### config.mk
export PLATFORM = asap7
export DESIGN_NAME = alu_mul_sequencer_flat
export DESIGN_NICKNAME = d
export VERILOG_FILES = /design/src/rtl/alu_mul_sequencer_if.sv /design/src/rtl/alu_mul_sequencer.sv /design/src/flat_wrapper.sv
export SDC_FILE = /design/constraint.sdc
export NUM_CORES = 1
export LEC_CHECK = 0
export ABC_AREA = 1
export BUFFER_PORTS_ARGS = -buffer_cell BUFx2_ASAP7_75t_R
export CORE_UTILIZATION = 49
export CORNER = TC
export CTS_CLUSTER_DIAMETER = 40
export DETAILED_ROUTE_END_ITERATION = 6
export GPL_ROUTABILITY_DRIVEN = 0
export GPL_TIMING_DRIVEN = 0
export HOLD_SLACK_MARGIN = 3.0
export PLACE_DENSITY = 0.8
export SYNTH_ARGS = -nofsm -noshare
export SYNTH_HDL_FRONTEND = slang
export SYNTH_SLANG_ARGS = --single-unit
### constraint.sdc
# times in ps, capacitances in fF
create_clock -name clk -period 270 [get_ports clk]
set_input_delay 13.5 -clock clk [delete_from_list [all_inputs] [get_ports clk]]
set_output_delay 13.5 -clock clk [all_outputs]
set_load 1 [all_outputs]
### src/rtl/alu_mul_sequencer_if.sv
// alu_mul_sequencer_if: multiply request/response bundle between requester (master) and sequencer (slave)
interface alu_mul_sequencer_if;
    logic        Start;
    logic [31:0] OpA;
    logic [31:0] OpB;
    logic        Ready;
    logic        Busy;
    logic        Done;
    logic [31:0] Product;
    modport master (output Start, OpA, OpB, input Ready, Busy, Done, Product);
    modport slave (input Start, OpA, OpB, output Ready, Busy, Done, Product);
endinterface

### src/rtl/alu_mul_sequencer.sv
// alu_mul_sequencer: shift-and-add 32x32 multiplier (low word) sharing the single-cycle ALU, pass-through when idle
// ports: bus = Start/OpA/OpB in, Ready/Busy/Done/Product out; Ext_* = requester ALU request; Data1/Data2/ALU_Op/ALUResult = ALU link
module alu_mul_sequencer (
    input  logic                clk,
    input  logic                rst_n,
    alu_mul_sequencer_if.slave  bus,
    input  logic [31:0]         Ext_Data1,
    input  logic [31:0]         Ext_Data2,
    input  logic [3:0]          Ext_ALU_Op,
    output logic [31:0]         Data1,
    output logic [31:0]         Data2,
    output logic [3:0]          ALU_Op,
    input  logic [31:0]         ALUResult
);
    localparam logic [3:0] OP_SLL = 4'b0000;
    localparam logic [3:0] OP_SRL = 4'b0010;
    localparam logic [3:0] OP_AND = 4'b1100;
    localparam logic [3:0] OP_ADD = 4'b1000;
    typedef enum logic [2:0] {IDLE, TEST, ADD, SHL, SHR, DONE} state_t;
    state_t      state_q, state_d;
    logic [31:0] mcand_q, mcand_d;
    logic [31:0] mplier_q, mplier_d;
    logic [31:0] prod_q, prod_d;
    logic [31:0] product_q, product_d;
    always_ff @(posedge clk or negedge rst_n) begin
        if (!rst_n) begin
            state_q   <= IDLE;
            mcand_q   <= '0;
            mplier_q  <= '0;
            prod_q    <= '0;
            product_q <= '0;
        end else begin
            state_q   <= state_d;
            mcand_q   <= mcand_d;
            mplier_q  <= mplier_d;
            prod_q    <= prod_d;
            product_q <= product_d;
        end
    end
    always_comb begin
        state_d  = state_q;
        mcand_d  = mcand_q;
        mplier_d = mplier_q;
        prod_d   = prod_q;
        Data1    = Ext_Data1;
        Data2    = Ext_Data2;
        ALU_Op   = Ext_ALU_Op;
        case (state_q)
            IDLE: if (bus.Start) begin
                mcand_d  = bus.OpA;
                mplier_d = bus.OpB;
                prod_d   = '0;
                state_d  = bus.OpB == '0 ? DONE : TEST;
            end
            TEST: begin
                ALU_Op  = OP_AND;
                Data1   = mplier_q;
                Data2   = 32'd1;
                state_d = ALUResult[0] ? ADD : SHL;
            end
            ADD: begin
                ALU_Op  = OP_ADD;
                Data1   = prod_q;
                Data2   = mcand_q;
                prod_d  = ALUResult;
                state_d = SHL;
            end
            SHL: begin
                ALU_Op  = OP_SLL;
                Data1   = mcand_q;
                Data2   = 32'd1;
                mcand_d = ALUResult;
                state_d = SHR;
            end
            SHR: begin
                ALU_Op   = OP_SRL;
                Data1    = mplier_q;
                Data2    = 32'd1;
                mplier_d = ALUResult;
                state_d  = ALUResult == '0 ? DONE : TEST;
            end
            DONE: state_d = IDLE;
            default: state_d = IDLE;
        endcase
        // Product is captured on the edge that enters DONE so it is already valid while Done is high
        product_d = state_d == DONE ? prod_d : product_q;
    end
    assign bus.Ready   = state_q == IDLE;
    assign bus.Busy    = state_q inside {TEST, ADD, SHL, SHR};
    assign bus.Done    = state_q == DONE;
    assign bus.Product = product_q;
endmodule
### src/flat_wrapper.sv
// flat-port wrapper written by rule: the top's interface ports become plain ports
module alu_mul_sequencer_flat 
  (clk, rst_n, Ext_Data1, Ext_Data2, Ext_ALU_Op, Data1, Data2, ALU_Op, ALUResult, bus_Start, bus_OpA, bus_OpB, bus_Ready, bus_Busy, bus_Done, bus_Product);
  alu_mul_sequencer_if bus_i ();
  input  logic clk;
  input  logic rst_n;
  input  logic [31:0] Ext_Data1;
  input  logic [31:0] Ext_Data2;
  input  logic [3:0] Ext_ALU_Op;
  output logic [31:0] Data1;
  output logic [31:0] Data2;
  output logic [3:0] ALU_Op;
  input  logic [31:0] ALUResult;
  input wire logic [$bits(bus_i.Start)-1:0] bus_Start;
  input wire logic [$bits(bus_i.OpA)-1:0] bus_OpA;
  input wire logic [$bits(bus_i.OpB)-1:0] bus_OpB;
  output wire logic [$bits(bus_i.Ready)-1:0] bus_Ready;
  output wire logic [$bits(bus_i.Busy)-1:0] bus_Busy;
  output wire logic [$bits(bus_i.Done)-1:0] bus_Done;
  output wire logic [$bits(bus_i.Product)-1:0] bus_Product;
  assign bus_i.Start = bus_Start;
  assign bus_i.OpA = bus_OpA;
  assign bus_i.OpB = bus_OpB;
  assign bus_Ready = bus_i.Ready;
  assign bus_Busy = bus_i.Busy;
  assign bus_Done = bus_i.Done;
  assign bus_Product = bus_i.Product;
  alu_mul_sequencer u_core (.clk(clk), .rst_n(rst_n), .bus(bus_i), .Ext_Data1(Ext_Data1), .Ext_Data2(Ext_Data2), .Ext_ALU_Op(Ext_ALU_Op), .Data1(Data1), .Data2(Data2), .ALU_Op(ALU_Op), .ALUResult(ALUResult));
endmodule
Word-level counts from Yosys, hierarchy flattened --
Index checks and enable logic that the tools add are counted. Widths: inputs -> output; s select.
Cells by class: eq/ne operators 7, reductions and logical operators 10, muxes and demuxes 14
Operators with widths (number):
- $pmux 32 s2 | 4
- $mux 32 | 3
- $pmux 32 s3 | 1
- $logic_not 32->1 | 2
- $pmux 4 s4 | 1
- $pmux 3 s5 | 1
- $eq 3x3->1 const B | 3
- $mux 3 | 3
- $eq 3x2->1 const B | 2
- $reduce_and 2->1 | 2
- $reduce_bool 2->1 | 2
- $reduce_bool 4->1 | 1
- $eq 3x1->1 const B | 1
- $logic_not 3->1 | 1
- $reduce_or 3->1 | 1
- $ne 2x2->1 const B | 1
- $reduce_or 2->1 | 1
- $mux 1 | 1
Storage, ports and cells: output and inout bits 103, register bits 131, input bits 167, logic and storage cells 36

Depth between registers and ports, before layout --
Gate-level depths: netlist of the first run.
depth after elaboration 5, gate-level depth with buffers 10, depth with buffers taken out 8

Worst setup path after synthesis of the first run --
OpenSTA, ideal clock, no wires.
kind flip-flop to flip-flop, start point register u_core.state_q[1], end point register u_core.mplier_q[12], cell stages (with the launch flop) 11, library setup time 27.6 ps, required time 242.4 ps, setup slack -31.1 ps, buffers on the path 2, data arrival time 273.5 ps, period minus slack after synthesis 301.1 ps, cells stage by stage DFFASRHQNx1 INVx1 AND3x2 INVx2 NAND2x2 INVx1 AOI21x1 BUFx6f BUFx12f NAND2x2 OAI21x1
Between the ends: word-level cells in the longest chain between the ends 3, elaborated cells between the ends (all ways) 6, classes of those cells eq/ne (2); mux (1); reduce/logical (3)
Ends and longest elaborated chain:
- start, declared | line alu_mul_sequencer.sv:20 | state_t state_q, state_d;
- start signal, assigned | line alu_mul_sequencer.sv:33 | state_q <= state_d;
- $eq 3x3->1 or $logic_not 3->1 (tied branches) | line alu_mul_sequencer.sv:48 | case (state_q)
- $reduce_bool 2->1 (no line) or $ne 2x2->1 (tied branches)
- $reduce_and 2->1 (no line)
- end signal, assigned | line alu_mul_sequencer.sv:35 | mplier_q <= mplier_d;
- end, declared | line alu_mul_sequencer.sv:22 | logic [31:0] mplier_q, mplier_d;
Parallel ways exist; a longest one is shown, timed or not. A chain may end at the register's enable or synchronous reset.

Worst setup path in the final report of the first run --
start point register u_core.state_q[2], end point output port Data2[1]
Between the ends: word-level cells in the longest chain between the ends 3, elaborated cells between the ends (all ways) 6, classes of those cells eq/ne (4); mux (1); reduce/logical (1)
Ends and longest elaborated chain:
- $eq 3x3->1, or another cell as far along | line alu_mul_sequencer.sv:48
- $reduce_or 3->1 (no line)
- $pmux 32 s2 (*) | line alu_mul_sequencer.sv:48
- end, declared | line flat_wrapper.sv:11 | output logic [31:0] Data2;
Every way passes the cells marked *; elsewhere a longest branch is shown, timed or not.

==> impl_metrics.csv, run 1 <==
group,metric,value,unit
clock_tree,cts_buffers,17,
worst_setup_path,worstPathCellList,"INVx2 > OR3x1 > NAND2x2 > BUFx6f > INVx8 > BUFx12f > AO32x1 > BUFx3",
yosys,netlist_area,117,um^2
yosys,synthDominantCellAreaShare,42.3,%
worst_setup_path,crit_path_start_kind,"flip-flop",
floorplanning,floorplan.initialDensity,50.4,%
drt,drc,0,
grt,grt_overflow,0,
run_status,violations,"negative setup slack",
worst_setup_path,cpPeakStageDelay,77,ps
final_layout,area_growth,64.1,%
clock_tree,cts.sink_count,131,
worst_setup_path,worstPathArrival,372,ps
run_status,status,"finished, violations left",
yosys,seq_area_frac_synth,42.3,%
floorplanning,dieArea,305,um^2
yosys,yosysWarnings,1,
floorplanning,die_y,17.5,um
worst_setup_path,cp_slowest_cell,"DFFASRHQNx1",
worst_setup_path,crit_family,"buffers and inverters",
yosys,yosysUniqueCellTypes,29,
worst_setup_path,critPathBufInv,5,
yosys,syn_inst,842,
timing,setup_viol,201,
yosys,yosys-top-cells-area,"DFFASRHQNx1 (42%), OAI21x1 (9.5%), OAI22x1 (8.1%)",
yosys,synth-seq-cells,131,
worst_setup_path,worst_ep_required_time,257,ps
timing,finalCriticalPeriod,386,ps
worst_setup_path,path_class,"reg -> out",
final_layout,diodes,0,
yosys,yosysTopAreaCell,"DFFASRHQNx1",
timing,hold_slack,7.21,ps
timing,max_freq,2590,MHz
clock_tree,cts_tree,"built",
flow_run,drv_cap,0,
drt,finalWirelength,5130,um
power_and_ir_drop,p_per_area,28000,nW/um^2
drt,wl_per_cell,2.98,um
timing,rsz0062_at_grt,"true",
clock_tree,cts-htree-levels,4,
final_layout,fin_util,82.7,%
timing,period_share,143,%
timing,finalSetupTns,-15429,ps
final_layout,layout-drive-gt1-share,52.0,%
drt,vias,13400,
floorplanning,fp-row-count,56,
placed_design,place_inst,1355,
grt,grt_pass1_vias,11900,
grt,grt_first_pass_wirelength,6640,um
grt,grtUsageTotal,17.7,%
grt,grt_max_degree,58,
final_layout,fin_cells,1725,
yosys,syn_area_per_cell,0.139,um^2
placed_design,io_buffers,269,
timing,hold_viol_final,0,
clock_tree,cts_root_buffer,"BUFx4",
worst_setup_path,worstSetupEndpointType,"output port",
clock_tree,clk_latency,85,ps
drt,drt-initial-drc-count,350,
floorplanning,coreArea,233,um^2
floorplanning,die_w,17.5,um
clock_tree,ctsLongestPathBuffers,2,
timing,layout_setup_ws,-116,ps
timing,final_max_slew_viol_count,0,
timing,worstMarginPinSlew,148,ps
min_path,worstHoldPathType,"in -> reg",
power_and_ir_drop,ir_worst_vdd,16.6,mV
drt,first_pass_iters,4,
floorplanning,io_pins,270,
drt,vias_per_cell,7.79,
final_layout,final_nets,1767,
placed_design,dp.final_hpwl,2720,um
drt,antenna_left,0,
clock_tree,clk_pin_slew_worst_paths,17,ps
timing,clock_skew,4.73,ps
timing,slew_headroom,53.9,%
worst_setup_path,crit_path_max_fanout,8,
power_and_ir_drop,p_leak,172,nW
-- cell families after synthesis --
| logic type | Yosys count | synth area share (%) |
|---|---|---|
| other | 1 | 0.0373 |
| DFF | 131 | 42.3 |
| buffers and inverters | 204 | 10.1 |
| AOI/OAI and AO/OA | 291 | 30.3 |
| and+or+nand+nor | 215 | 17.2 |
-- area by class of cell --
class                   instances  area (um^2)
tie cells                     131         5.73
inverters                     139         6.37
multi-input cells             506         58.4
well taps                     112         3.27
clock buffers                  21         4.16
plain buffers                  63         10.5
fillers                       741         40.3
repair inverters                1       0.0875
clock inverters                11         1.12
flip-flops and latches        131         49.7
repair buffers                610         53.2
-- cell usage in the layout, fill, tap and decap left out, types with 33 or more instances in the layout --
cell / synthesis / routed
OAI21x1: 96 / 96
NAND2x1: 69 / 33
NOR2x1: 47 / 42
TIEHIx1: 1 / 131
NAND2x2: 13 / 49
BUFx3: 14 / 108
DFFASRHQNx1: 131 / 131
INVx1: 136 / 131
BUFx12f: 3 / 47
BUFx2: 44 / 467
OR3x1: 39 / 39
BUFx6f: 1 / 43
AO21x1: 37 / 37
OAI22x1: 65 / 65
-- state kept, by name (all words and copies together) (netlist names) --
name                flops
u_core.bus.Product     32
u_core.mcand_q         32
u_core.mplier_q        32
u_core.prod_q          32
u_core.state_q          3
-- worst register-to-register path, stage by stage (launching register included) --
cell	delay, ps
DFFASRHQNx1	76
BUFx3	28
AND3x4	30
INVx4	11
BUFx6f	18
BUFx6f	15
BUFx6f	18
NAND2x2	14
INVx2	12
AOI21x1	28
BUFx6f	32
BUFx6f	21
BUFx12f	19
NAND2x2	10
OAI21x1	8
-- through the flow --
stage          power [mW]  worst slack, ps  instance area (um^2)
2_1_floorplan        2.75            -26.2                   125
3_3_place_gp         3.37            -52.6                   147
3_5_place_dp         3.39            -54.5                   148
4_1_cts              4.89            -93.2                   187
5_1_grt              5.47             -121                   192
6_report             5.39             -116                   192
-- synthesized netlist by cell type --
cell type	number
BUFx12f	3
NOR2x1	47
OA211x2	31
INVx2	3
AO221x1	26
BUFx4f	3
AND2x2	33
AOI21x1	1
NOR3x1	1
DFFASRHQNx1	131
TIEHIx1	1
OAI22x1	65
BUFx2	44
NAND3x1	6
AO21x1	37
AND4x1	1
NOR2x2	2
INVx1	136
BUFx6f	1
AOI22x1	1
AO32x1	31
OR3x1	39
NAND2x1	69
OA21x2	3
BUFx3	14
OAI21x1	96
AND3x1	3
NAND2x2	13
AND3x2	1
-- power by group --
part	switching (mW)	internal, mW	total (mW)
registers	0.245	0.850	1.09
logic	1.72	1.96	3.68
clock network	0.278	0.341	0.620
total	2.24	3.15	5.39
-- worst paths after layout --
check / start / depth (start not counted) / slack, ps / end
max in group asynchronous: rst_n / 6 / 129 / u_core.mplier_q[15]
min in group asynchronous: rst_n / 5 / 13 / u_core.bus.Product[10]
worst max register to register: u_core.state_q[0] / 14 / -92 / u_core.mplier_q[28]
worst max-delay path: u_core.state_q[2] / 8 / -116 / Data2[1]
worst min-delay path: bus_OpB[17] / 6 / 7 / u_core.mplier_q[17]
worst min register to register: u_core.bus.Product[10] / 1 / 56 / u_core.bus.Product[10]
-- per-layer routing --
metal	GRT usage [%]	vias to the layer above	part of all wire (%)	routed length (um)
M3	36.1	1992	47	2400
M5	7.66	13	8.9	459
M4	6.49	454	19	984
M7	0.131	-	0.058	3
M6	0.0206	2	0.21	11
M2	36.8	6713	25	1270
M1	-	4271	-	-
-- repair_timing --
item / CTS / global route
endpoints found under the setup margin: 192 / 200
setup buffers: 45 / 22
pin swaps: 44 / 55
gates resized for setup: 211 / 99
cloned: 23 / 6
hold buffers: 250 / 0
hold endpoints to repair: 260 / 0
No activity file was read; power rests on OpenSTA's default activity.
==> run 2: changes to the inputs <==
--- a/config.mk
+++ b/config.mk
@@ -15,6 +15,7 @@
 export GPL_TIMING_DRIVEN = 0
 export HOLD_SLACK_MARGIN = 3.0
 export PLACE_DENSITY = 0.8
+export SETUP_SLACK_MARGIN = 10.0
 export SYNTH_ARGS = -nofsm -noshare
 export SYNTH_HDL_FRONTEND = slang
 export SYNTH_SLANG_ARGS = --single-unit
==> run 2 against run 1 <==
Effect of this change:
- clock power decreased by 5.6%
- worst hold slack got worse by 1.7 ps
- combinational power decreased by 16%
- total power decreased by 12%
- final area decreased by 4.3%
- highest routed layer is now M6
- register-to-register slack improved by 26 ps
- the flow still finishes with violations (negative setup slack)
- global-route usage decreased by 1.1 points
- maximum frequency increased by 3.2%
==> impl_metrics.csv, run 2 (same netlist as run 1, synthesis figures left out) <==
group,metric,value,unit
run_status,status,"finished, violations left",
run_status,violations,"negative setup slack",
drt,antenna_left,0,
floorplanning,io_pins,270,
clock_tree,clk_pin_slew_worst_paths,17,ps
floorplanning,die_y,17.5,um
clock_tree,clk_latency,85,ps
power_and_ir_drop,pwr-share-seq,22.6,%
floorplanning,dieArea,305,um^2
worst_setup_path,worstPathArrival,360,ps
worst_setup_path,cp_slowest_cell,"DFFASRHQNx1",
timing,max_freq,2680,MHz
clock_tree,cts_tree,"built",
drt,first_pass_iters,5,
timing,period_share,138,%
final_layout,stdcell_area,184,um^2
drt,wl_per_cell,2.59,um
worst_setup_path,crit_path_start_kind,"flip-flop",
placed_design,dp_slack,-54.9,ps
clock_tree,cts-htree-levels,4,
worst_setup_path,crit_path_max_fanout,7,
drt,finalWirelength,4410,um
floorplanning,floorplan.initialDensity,50.4,%
timing,clock_skew,5.73,ps
clock_tree,cts_root_buffer,"BUFx4",
final_layout,fin_cells,1701,
floorplanning,die_w,17.5,um
power_and_ir_drop,ir_worst_vdd,12.7,mV
grt,grt_pass1_vias,11400,
flow_run,drv_cap,0,
timing,finalCriticalPeriod,374,ps
worst_setup_path,worstSetupEndpointType,"output port",
timing,worstMarginPinSlew,175,ps
drt,drt-initial-drc-count,407,
floorplanning,fp-row-count,56,
worst_setup_path,worst_ep_required_time,257,ps
power_and_ir_drop,p_leak,157,nW
final_layout,mostFrequentLayoutCells,"BUFx2 (482), INVx1 (131), DFFASRHQNx1 (131), TIEHIx1 (131)",
timing,slew_headroom,45.2,%
drt,vias_per_cell,7.36,
worst_setup_path,worstPathCellList,"BUFx6f > NAND2x2 > NOR2x1 > INVx2 > NAND2x2 > BUFx6f > INVx8 > NOR2x1 > OR3x1 > BUFx3",
placed_design,dp.final_hpwl,2800,um
final_layout,final_common_cell,"BUFx2",
clock_tree,ctsLongestPathBuffers,2,
grt,grt_first_pass_wirelength,6280,um
grt,grt_max_degree,56,
drt,drc,0,
power_and_ir_drop,p_comb_share,65.1,%
final_layout,final_nets,1743,
timing,rsz0062_at_grt,"true",
timing,hold_viol_final,0,
placed_design,place_inst,1355,
timing,final_max_slew_viol_count,0,
min_path,worstHoldPathType,"in -> reg",
worst_setup_path,path_class,"reg -> out",
power_and_ir_drop,p_clk_share,12.3,%
power_and_ir_drop,power_switching,1.98,mW
drt,vias,12500,
clock_tree,cts.sink_count,131,
power_and_ir_drop,power_switching_share,41.8,%
floorplanning,coreArea,233,um^2
placed_design,placed_area,149,um^2
timing,setup_viol,198,
timing,layout_setup_ws,-104,ps
worst_setup_path,cpPeakStageDelay,67,ps
placed_design,io_buffers,269,
clock_tree,cts_buffers,17,
grt,grtUsageTotal,16.6,%
grt,grt_overflow,0,
final_layout,layout-drive-gt1-share,49.3,%
power_and_ir_drop,p_int,2.76,mW
final_layout,area_growth,57.1,%
power_and_ir_drop,p_per_area,25700,nW/um^2
final_layout,diodes,0,
-- run 2: critical path, delay by kind of cell (launching register included) --
family,cells,cell delay (ps)
flip-flops,1,67
AND/OR/NAND/NOR,5,97
buffers and inverters,5,106
-- run 2: through the flow --
| stage | util, % | TNS [ps] | hold slack [ps] | power [mW] |
|---|---|---|---|---|
| finish | 79.2 | -11432 | 5.46 | 4.74 |
| global route | 79.2 | -12881 | 3.47 | 4.83 |
| detailed placement | 64.0 | -5932 | 34.3 | 3.43 |
| global placement | 63.7 | -5155 | 44.7 | 3.40 |
| floorplan | - | -1049 | -7.66 | 2.79 |
| CTS | 77.6 | -8935 | 3.38 | 4.50 |
-- run 2: cell type report --
| cell class | count | area (um^2) |
|---|---|---|
| tap | 112 | 3.27 |
| buffer | 63 | 9.99 |
| timing repair inverter | 1 | 0.0875 |
| clock buffer | 20 | 3.82 |
| timing repair buffer | 586 | 47.3 |
| sequential | 131 | 49.7 |
| inverter | 139 | 6.39 |
| tie | 131 | 5.73 |
| multi-input combinational | 506 | 56.5 |
| fill | 917 | 48.5 |
| clock inverter | 12 | 1.40 |
-- run 2: power groups by stage --
| stage | logic, mW | registers, mW | clock network [mW] |
|---|---|---|---|
| CTS | 2.86 | 1.06 | 0.581 |
| global route | 3.15 | 1.08 | 0.601 |
| global placement | 2.32 | 1.08 | 0 |
| detailed placement | 2.35 | 1.08 | 0 |
| floorplan | 1.74 | 1.05 | 0 |
| finish | 3.08 | 1.07 | 0.585 |
-- run 2: final timing paths --
check / from / endpoint / slack, ps / depth (start not counted)
setup / recovery: u_core.state_q[1] / Data1[8] / -104 / 10
hold / removal: bus_OpB[17] / u_core.mplier_q[17] / 5 / 6
setup reg to reg: u_core.state_q[1] / u_core.mplier_q[14] / -66 / 11
hold reg to reg: u_core.bus.Product[22] / u_core.bus.Product[22] / 56 / 1
max in group asynchronous: rst_n / u_core.prod_q[17] / 168 / 7
min in group asynchronous: rst_n / u_core.bus.Product[10] / 11 / 6
-- run 2: repair_timing --
item	in CTS	in global routing
gates resized for setup	141	45
endpoints found under the setup margin	188	200
setup buffers	23	19
cloned	14	8
endpoints found under the hold margin	185	0
hold buffers	254	0
pin swaps	17	14
-- run 2: metal layers --
layer / share of wire, % / global-route usage, % / wire, um / vias to the layer above
M1: - / - / - / 4222
M2: 28 / 35.0 / 1220 / 6511
M3: 49 / 34.4 / 2170 / 1505
M4: 17 / 5.59 / 749 / 280
M5: 6.3 / 6.47 / 276 / 2
M6: 0.023 / 0.0206 / 1 / 0
M7: 0 / 0 / 0 / -
